### config.mk
export PLATFORM = ihp-sg13g2
export DESIGN_NAME = rf_wb_arbiter
export DESIGN_NICKNAME = d
export VERILOG_FILES = /design/src/rtl/rf_wb_arbiter.sv
export SDC_FILE = /design/constraint.sdc
export NUM_CORES = 1
export LEC_CHECK = 0
export BUFFER_PORTS_ARGS = -buffer_cell sg13g2_buf_2
export CORE_MARGIN = 35
export CORE_UTILIZATION = 61
export DETAILED_ROUTE_END_ITERATION = 12
export PLACE_DENSITY = 0.82
export SLEW_MARGIN = 0
export SYNTH_ARGS = -nofsm -noshare
export SYNTH_HDL_FRONTEND = slang
export SYNTH_SLANG_ARGS = --single-unit
### constraint.sdc
create_clock -name clk -period 2 [get_ports clk]
set_input_delay 0.1 -clock clk [delete_from_list [all_inputs] [get_ports clk]]
set_output_delay 0.1 -clock clk [all_outputs]
set_load 0.1 [all_outputs]
### src/rtl/rf_wb_arbiter.sv
// Register-file write-port arbiter: ALU and LSU write-back queues
// share one registered RF write port, LSU first with ALU starvation guard.

// Per-source write-back queue with occupancy-derived pending mask.
module rf_wb_fifo #(
    parameter int DEPTH = 4
) (
    input  logic        clk,
    input  logic        rst_n,
    input  logic        push_valid,
    input  logic [4:0]  push_rd,
    input  logic [31:0] push_data,
    input  logic        pop,
    output logic        ready,
    output logic        empty,
    output logic [4:0]  head_rd,
    output logic [31:0] head_data,
    output logic [31:0] pend_mask
);
    localparam int AW = (DEPTH > 1) ? $clog2(DEPTH) : 1;
    localparam int CW = $clog2(DEPTH + 1);

    logic [4:0]    rd_mem_q   [DEPTH];
    logic [4:0]    rd_mem_d   [DEPTH];
    logic [31:0]   data_mem_q [DEPTH];
    logic [31:0]   data_mem_d [DEPTH];
    logic [AW-1:0] wr_ptr_q, wr_ptr_d;
    logic [AW-1:0] rd_ptr_q, rd_ptr_d;
    logic [CW-1:0] count_q, count_d;
    logic          push;
    logic          do_pop;

    assign ready     = (count_q != CW'(DEPTH));
    assign empty     = (count_q == '0);
    // x0 writes complete the handshake but are never stored
    assign push      = push_valid && ready && (push_rd != 5'd0);
    assign do_pop    = pop && !empty;
    assign head_rd   = rd_mem_q[rd_ptr_q];
    assign head_data = data_mem_q[rd_ptr_q];

    // Next-state for storage, pointers and occupancy
    always_comb begin
        rd_mem_d   = rd_mem_q;
        data_mem_d = data_mem_q;
        wr_ptr_d   = wr_ptr_q;
        rd_ptr_d   = rd_ptr_q;
        count_d    = count_q;
        if (push) begin
            rd_mem_d[wr_ptr_q]   = push_rd;
            data_mem_d[wr_ptr_q] = push_data;
            wr_ptr_d             = wr_ptr_q + AW'(1);
        end
        if (do_pop) begin
            rd_ptr_d = rd_ptr_q + AW'(1);
        end
        case ({push, do_pop})
            2'b10:   count_d = count_q + CW'(1);
            2'b01:   count_d = count_q - CW'(1);
            default: count_d = count_q;
        endcase
    end

    // Destination bits of every occupied slot, walked from the head
    always_comb begin
        pend_mask = '0;
        for (int i = 0; i < DEPTH; i++) begin
            if (CW'(i) < count_q) begin
                pend_mask[rd_mem_q[rd_ptr_q + AW'(i)]] = 1'b1;
            end
        end
    end

    // Queue state registers
    always_ff @(posedge clk or negedge rst_n) begin
        if (!rst_n) begin
            for (int i = 0; i < DEPTH; i++) begin
                rd_mem_q[i]   <= '0;
                data_mem_q[i] <= '0;
            end
            wr_ptr_q <= '0;
            rd_ptr_q <= '0;
            count_q  <= '0;
        end else begin
            rd_mem_q   <= rd_mem_d;
            data_mem_q <= data_mem_d;
            wr_ptr_q   <= wr_ptr_d;
            rd_ptr_q   <= rd_ptr_d;
            count_q    <= count_d;
        end
    end
endmodule

module rf_wb_arbiter #(
    parameter int DEPTH      = 4,
    parameter int STARVE_MAX = 4
) (
    input  logic        clk,
    input  logic        rst_n,
    input  logic        alu_valid,
    output logic        alu_ready,
    input  logic [4:0]  alu_rd,
    input  logic [31:0] alu_data,
    input  logic        lsu_valid,
    output logic        lsu_ready,
    input  logic [4:0]  lsu_rd,
    input  logic [31:0] lsu_data,
    output logic        rf_we,
    output logic [4:0]  rf_waddr,
    output logic [31:0] rf_wdata,
    output logic [31:0] pending_mask
);
    localparam int SW = $clog2(STARVE_MAX + 1);

    logic          alu_empty, lsu_empty;
    logic [4:0]    alu_head_rd, lsu_head_rd;
    logic [31:0]   alu_head_data, lsu_head_data;
    logic [31:0]   alu_pend, lsu_pend;
    logic          grant_alu, grant_lsu;
    logic [SW-1:0] starve_q, starve_d;
    logic          rf_we_q, rf_we_d;
    logic [4:0]    rf_waddr_q, rf_waddr_d;
    logic [31:0]   rf_wdata_q, rf_wdata_d;
    logic [31:0]   wb_mask;

    rf_wb_fifo #(.DEPTH(DEPTH)) u_alu_fifo (
        .clk        (clk),
        .rst_n      (rst_n),
        .push_valid (alu_valid),
        .push_rd    (alu_rd),
        .push_data  (alu_data),
        .pop        (grant_alu),
        .ready      (alu_ready),
        .empty      (alu_empty),
        .head_rd    (alu_head_rd),
        .head_data  (alu_head_data),
        .pend_mask  (alu_pend)
    );

    rf_wb_fifo #(.DEPTH(DEPTH)) u_lsu_fifo (
        .clk        (clk),
        .rst_n      (rst_n),
        .push_valid (lsu_valid),
        .push_rd    (lsu_rd),
        .push_data  (lsu_data),
        .pop        (grant_lsu),
        .ready      (lsu_ready),
        .empty      (lsu_empty),
        .head_rd    (lsu_head_rd),
        .head_data  (lsu_head_data),
        .pend_mask  (lsu_pend)
    );

    // LSU wins contention unless the ALU has lost STARVE_MAX times in a row
    always_comb begin
        grant_lsu = 1'b0;
        grant_alu = 1'b0;
        if (!lsu_empty && !alu_empty) begin
            if (starve_q == SW'(STARVE_MAX)) begin
                grant_alu = 1'b1;
            end else begin
                grant_lsu = 1'b1;
            end
        end else if (!lsu_empty) begin
            grant_lsu = 1'b1;
        end else if (!alu_empty) begin
            grant_alu = 1'b1;
        end
    end

    // Count consecutive grants lost by a waiting ALU head
    always_comb begin
        starve_d = starve_q;
        if (alu_empty || grant_alu) begin
            starve_d = '0;
        end else if (grant_lsu && (starve_q != SW'(STARVE_MAX))) begin
            starve_d = starve_q + SW'(1);
        end
    end

    // Load the write port from the granted head; address/data hold otherwise
    always_comb begin
        rf_we_d    = grant_alu || grant_lsu;
        rf_waddr_d = rf_waddr_q;
        rf_wdata_d = rf_wdata_q;
        if (grant_lsu) begin
            rf_waddr_d = lsu_head_rd;
            rf_wdata_d = lsu_head_data;
        end else if (grant_alu) begin
            rf_waddr_d = alu_head_rd;
            rf_wdata_d = alu_head_data;
        end
    end

    // Arbiter and write-port registers
    always_ff @(posedge clk or negedge rst_n) begin
        if (!rst_n) begin
            starve_q   <= '0;
            rf_we_q    <= 1'b0;
            rf_waddr_q <= '0;
            rf_wdata_q <= '0;
        end else begin
            starve_q   <= starve_d;
            rf_we_q    <= rf_we_d;
            rf_waddr_q <= rf_waddr_d;
            rf_wdata_q <= rf_wdata_d;
        end
    end

    // Hazard mask: queued destinations plus the write on the port now
    always_comb begin
        wb_mask = '0;
        if (rf_we_q) begin
            wb_mask[rf_waddr_q] = 1'b1;
        end
        pending_mask = (alu_pend | lsu_pend | wb_mask) & ~32'd1;
    end

    assign rf_we    = rf_we_q;
    assign rf_waddr = rf_waddr_q;
    assign rf_wdata = rf_wdata_q;
endmodule

==> key figures <==
Cells and area
  – Filler Cell Count: 2285
  – Synthesis-to-finish area growth: 14.0%
  – Sequential cell area: 17200 um^2
  – Nets: 2141
  – Post-layout util: 70.9%
  – Most frequent cells in the layout: 363 x mux2_1, 347 x dfrbpq_1, 228 x buf_1
  – Share of layout cells above drive strength 1: 21.5%
  – Multi-input logic area: 17100 um^2
  – Antenna cells: 0
  – Commonest non-fill, non-tap cell in the layout: mux2_1

Global route
  – Largest net degree at the start of global routing: 9
  – Gr usage total: 10.3%
  – Most Used Layer, Global Route: Metal2
  – Metal4 GRT Util: 1.08%
  – Overflow after GRT: 0
  – Antenna violations before repair: 0
  – Vias in the first global route: 15400
  – Metal2 Track Usage GR: 25.4%
  – First-pass GRT wire length: 123000 um
  – GR Metal3 Demand/Resource: 15.4%

Timing
  – Maximum clock rate: 492 MHz
  – Tmin final: 2.03 ns
  – PnR worst setup slack: -0.0338 ns
  – Setup TNS: -0.100 ns
  – Final setup fails: 4
  – Clock Skew: 0.0103 ns
  – Worst-margin pin slew: 0.516 ns
  – Slew margin rel.: 79.4%
  – Final period util: 102%
  – Final hold violations: 0
  – RSZ-0062 raised after global routing: true
  – Max-fanout violation count: 0
  – Max Slew Vio Count: 0

Min path
  – Min-Delay Path Class: input pin to flop
  – Hold depth: 2
  – Worst hold start: lsu_rd[1]
  – Min-Delay Endpoint: u_lsu_fifo.rd_mem_q[16]$_DFFE_PN0P_

Clocking
  – CTS tree: built
  – Worst-Skew Late Latency: 0.32 ns
  – Root buf cell: buf_8
  – CTS sink cnt: 351
  – CTS Buf Count: 53
  – Clock Tree Buf Depth: 3
  – H-tree depth: 3
  – Clock slew at reported path FFs: 0.03 ns

Outcome
  – Failing checks: setup timing
  – Outcome: finished, violations left

Synthesis
  – Simple logic cell fraction of the synthesized area: 13.0%
  – Net Count, Synth: 1780
  – Yosys top cell area share: 45.0%
  – Synth Cell Area: 38200 um^2
  – Compound-Gate Fraction of Synth Area: 1.72%
  – #FFs+latches synth: 351
  – Largest family of logic cells by synthesized area: multiplexers
  – Largest area contributor in the netlist: dfrbpq_1
  – Register area share after synthesis: 45.0%
  – Mux share of post-synthesis cell area: 27.8%
  – Xor/xnor share of the synthesized area: 0.608%
  – Dominant cells by area after synthesis: dfrbpq_1 45%, mux2_1 17%, mux4_1 11%
  – Synth unique cells: 40
  – Avg Inst Size Synth: 22.4 um^2
  – Synth warn: 1
  – Post-Syn Instances: 1702

Worst setup path
  – Crit path largest cell delay: 0.34 ns
  – CP Buf/Inv Count: 4
  – Nature of the critical path endpoint: primary output
  – Arrival time worst endpoint: 1.93 ns
  – Start of the worst register-to-register path: u_lsu_fifo.rd_ptr_q[1]$_DFFE_PN0P_
  – Crit start category: flop
  – R2R cell count: 18
  – Crit Path Class: flop to primary output
  – CP Max Fanout: 8
  – Crit path top cell by count: buf_4
  – Crit-path cells: buf_8, buf_4, mux4_1, buf_4, or2_1, nor2_1, nor4_2, nand4_1, buf_16
  – CP delay by family, top: simple AND/OR/NAND/NOR gates
  – CP max stage cell: nand4_1
  – Data required time of the worst path: 1.90 ns
  – FF-to-FF setup slack: 0.04 ns
  – FF-to-FF End: rf_waddr[2]$_DFFE_PN0P_

Drt
  – Routed Antenna Nets: 0
  – # DRC: 0
  – Total Wirelength: 86600 um
  – Routed via count: 16000
  – Iteration-0 DRC Markers: 1497
  – Drt wl/cell: 41.9 um
  – Drt first pass iters: 5
  – Via/cell ratio: 7.74

Floorplan
  – Tap Cells: 0
  – Cell Rows: 65
  – Num ports: 150
  – Die Y: 320 um
  – Die X-Extent: 320 um
  – Die area: 103000 um^2
  – Starting density of the core: 62.1%
  – Core area: 61400 um^2

Job
  – Number of max-cap violations: 0

Placed design
  – Routability cong.: 0.705
  – Number of port buffers: 148
  – Dpl ws: 0.0908 ns
  – DP Wirelength: 62400 um
==> repair_timing <==
| item | in CTS | in global routing |
|---|---|---|
| setup endpoints to repair | 31 | 31 |
| setup buffers | 47 | 73 |
| pin swaps | 21 | 62 |
| endpoints found under the hold margin | 245 | 4 |
| hold buffers | 68 | 3 |
| gates resized for setup | 37 | 110 |
==> per-stage QoR <==
step / cells / hold slack (ns) / cell area [um^2]
final: 2066 / 0.0295 / 43500
after detailed placement: 1820 / 0.310 / 38200
after global placement: 1820 / 0.308 / 38200
after global routing: 2066 / 0.000376 / 43500
after floorplan: 1702 / 0.197 / 38200
after CTS: 1991 / 0.000815 / 42300
==> worst reg2reg max path: stages, from the launching register on <==
cell and delay [ns]:
dfrbpq_2 0.23, buf_8 0.12, buf_4 0.11, mux4_1 0.16
buf_2 0.11, nand2_2 0.12, buf_1 0.11, buf_1 0.07
buf_1 0.07, buf_1 0.07, buf_1 0.06, buf_1 0.06
buf_1 0.07, buf_1 0.07, buf_1 0.06, buf_1 0.06
buf_1 0.07, and3_1 0.08, a221oi_1 0.09
==> layout make-up <==
cell class / count / share of cell area [%]
clock inverter: 1 / 0.0125
multi-input combinational: 1074 / 39.3
sequential: 351 / 39.5
inverter: 30 / 0.413
clock buffer: 57 / 5.49
tie: 1 / 0.0167
timing repair buffer: 552 / 15.3
==> synth_stat cells <==
| cell | instances |
|---|---|
| a21oi_1 | 26 |
| and2_1 | 4 |
| tielo | 1 |
| a22oi_1 | 9 |
| nor3_1 | 164 |
| nand2b_2 | 3 |
| nand3b_1 | 8 |
| o21ai_1 | 7 |
| xor2_1 | 5 |
| mux4_1 | 106 |
| mux2_1 | 363 |
| or4_1 | 2 |
| or2_2 | 1 |
| a221oi_1 | 18 |
| nor2b_1 | 8 |
| and3_1 | 2 |
| dfrbpq_1 | 351 |
| buf_16 | 32 |
| or3_1 | 12 |
| nand3_1 | 34 |
| nor3_2 | 5 |
| nand2_1 | 42 |
| buf_8 | 49 |
| nand2_2 | 11 |
| buf_1 | 33 |
| nor4_1 | 43 |
| buf_2 | 79 |
| xnor2_1 | 11 |
| and4_1 | 1 |
| nand2b_1 | 53 |
| or2_1 | 29 |
| nor2b_2 | 3 |
| nand4_1 | 19 |
| nor2_2 | 4 |
| nor2_1 | 75 |
| buf_4 | 53 |
| inv_1 | 27 |
| inv_4 | 1 |
| inv_2 | 2 |
| nor4_2 | 6 |
==> cells by family after synthesis <==
| logic type | count (synthesis) |
|---|---|
| AOI/OAI and AO/OA | 60 |
| xor gates and xnor gates | 16 |
| buffers and inverters | 276 |
| DFF | 351 |
| muxes | 469 |
| other | 1 |
| and+or+nand+nor | 529 |
==> registers in the layout (all words and copies together), names as in the netlist, 3 cells and up <==
signal                 count
u_lsu_fifo.rd_mem_q       20
u_lsu_fifo.count_q         3
starve_q                   3
u_alu_fifo.count_q         3
u_alu_fifo.rd_mem_q       20
rf_waddr                   5
u_alu_fifo.data_mem_q    128
u_lsu_fifo.data_mem_q    128
rf_wdata                  32
==> layer usage <==
| metal | routed length, um | share of wire, % |
|---|---|---|
| Metal2 | 41900 | 48 |
| Metal3 | 35500 | 41 |
| Metal4 | 8030 | 9.3 |
| Metal5 | 1110 | 1.3 |
==> worst max path at each step <==
| stage | startpoint | endpoint | slack (ns) | cells after the start |
|---|---|---|---|---|
| floorplan | rf_waddr[0]$_DFFE_PN0P_ | pending_mask[30] | 0.0003 | 7 |
| global placement | u_lsu_fifo.rd_ptr_q[0]$_DFFE_PN0P_ | pending_mask[5] | 0.12 | 9 |
| detailed placement | u_lsu_fifo.rd_ptr_q[0]$_DFFE_PN0P_ | pending_mask[24] | 0.09 | 9 |
| CTS | u_alu_fifo.rd_ptr_q[1]$_DFFE_PN0P_ | pending_mask[9] | -0.02 | 8 |
| global route | u_alu_fifo.rd_ptr_q[1]$_DFFE_PN0P_ | pending_mask[11] | -0.12 | 8 |
| finish | u_lsu_fifo.rd_ptr_q[1]$_DFFE_PN0P_ | pending_mask[11] | -0.03 | 9 |
Power is left out: the tool's default activity adds up to more than one toggle a clock period on the data nets, which glitch-free logic cannot reach.
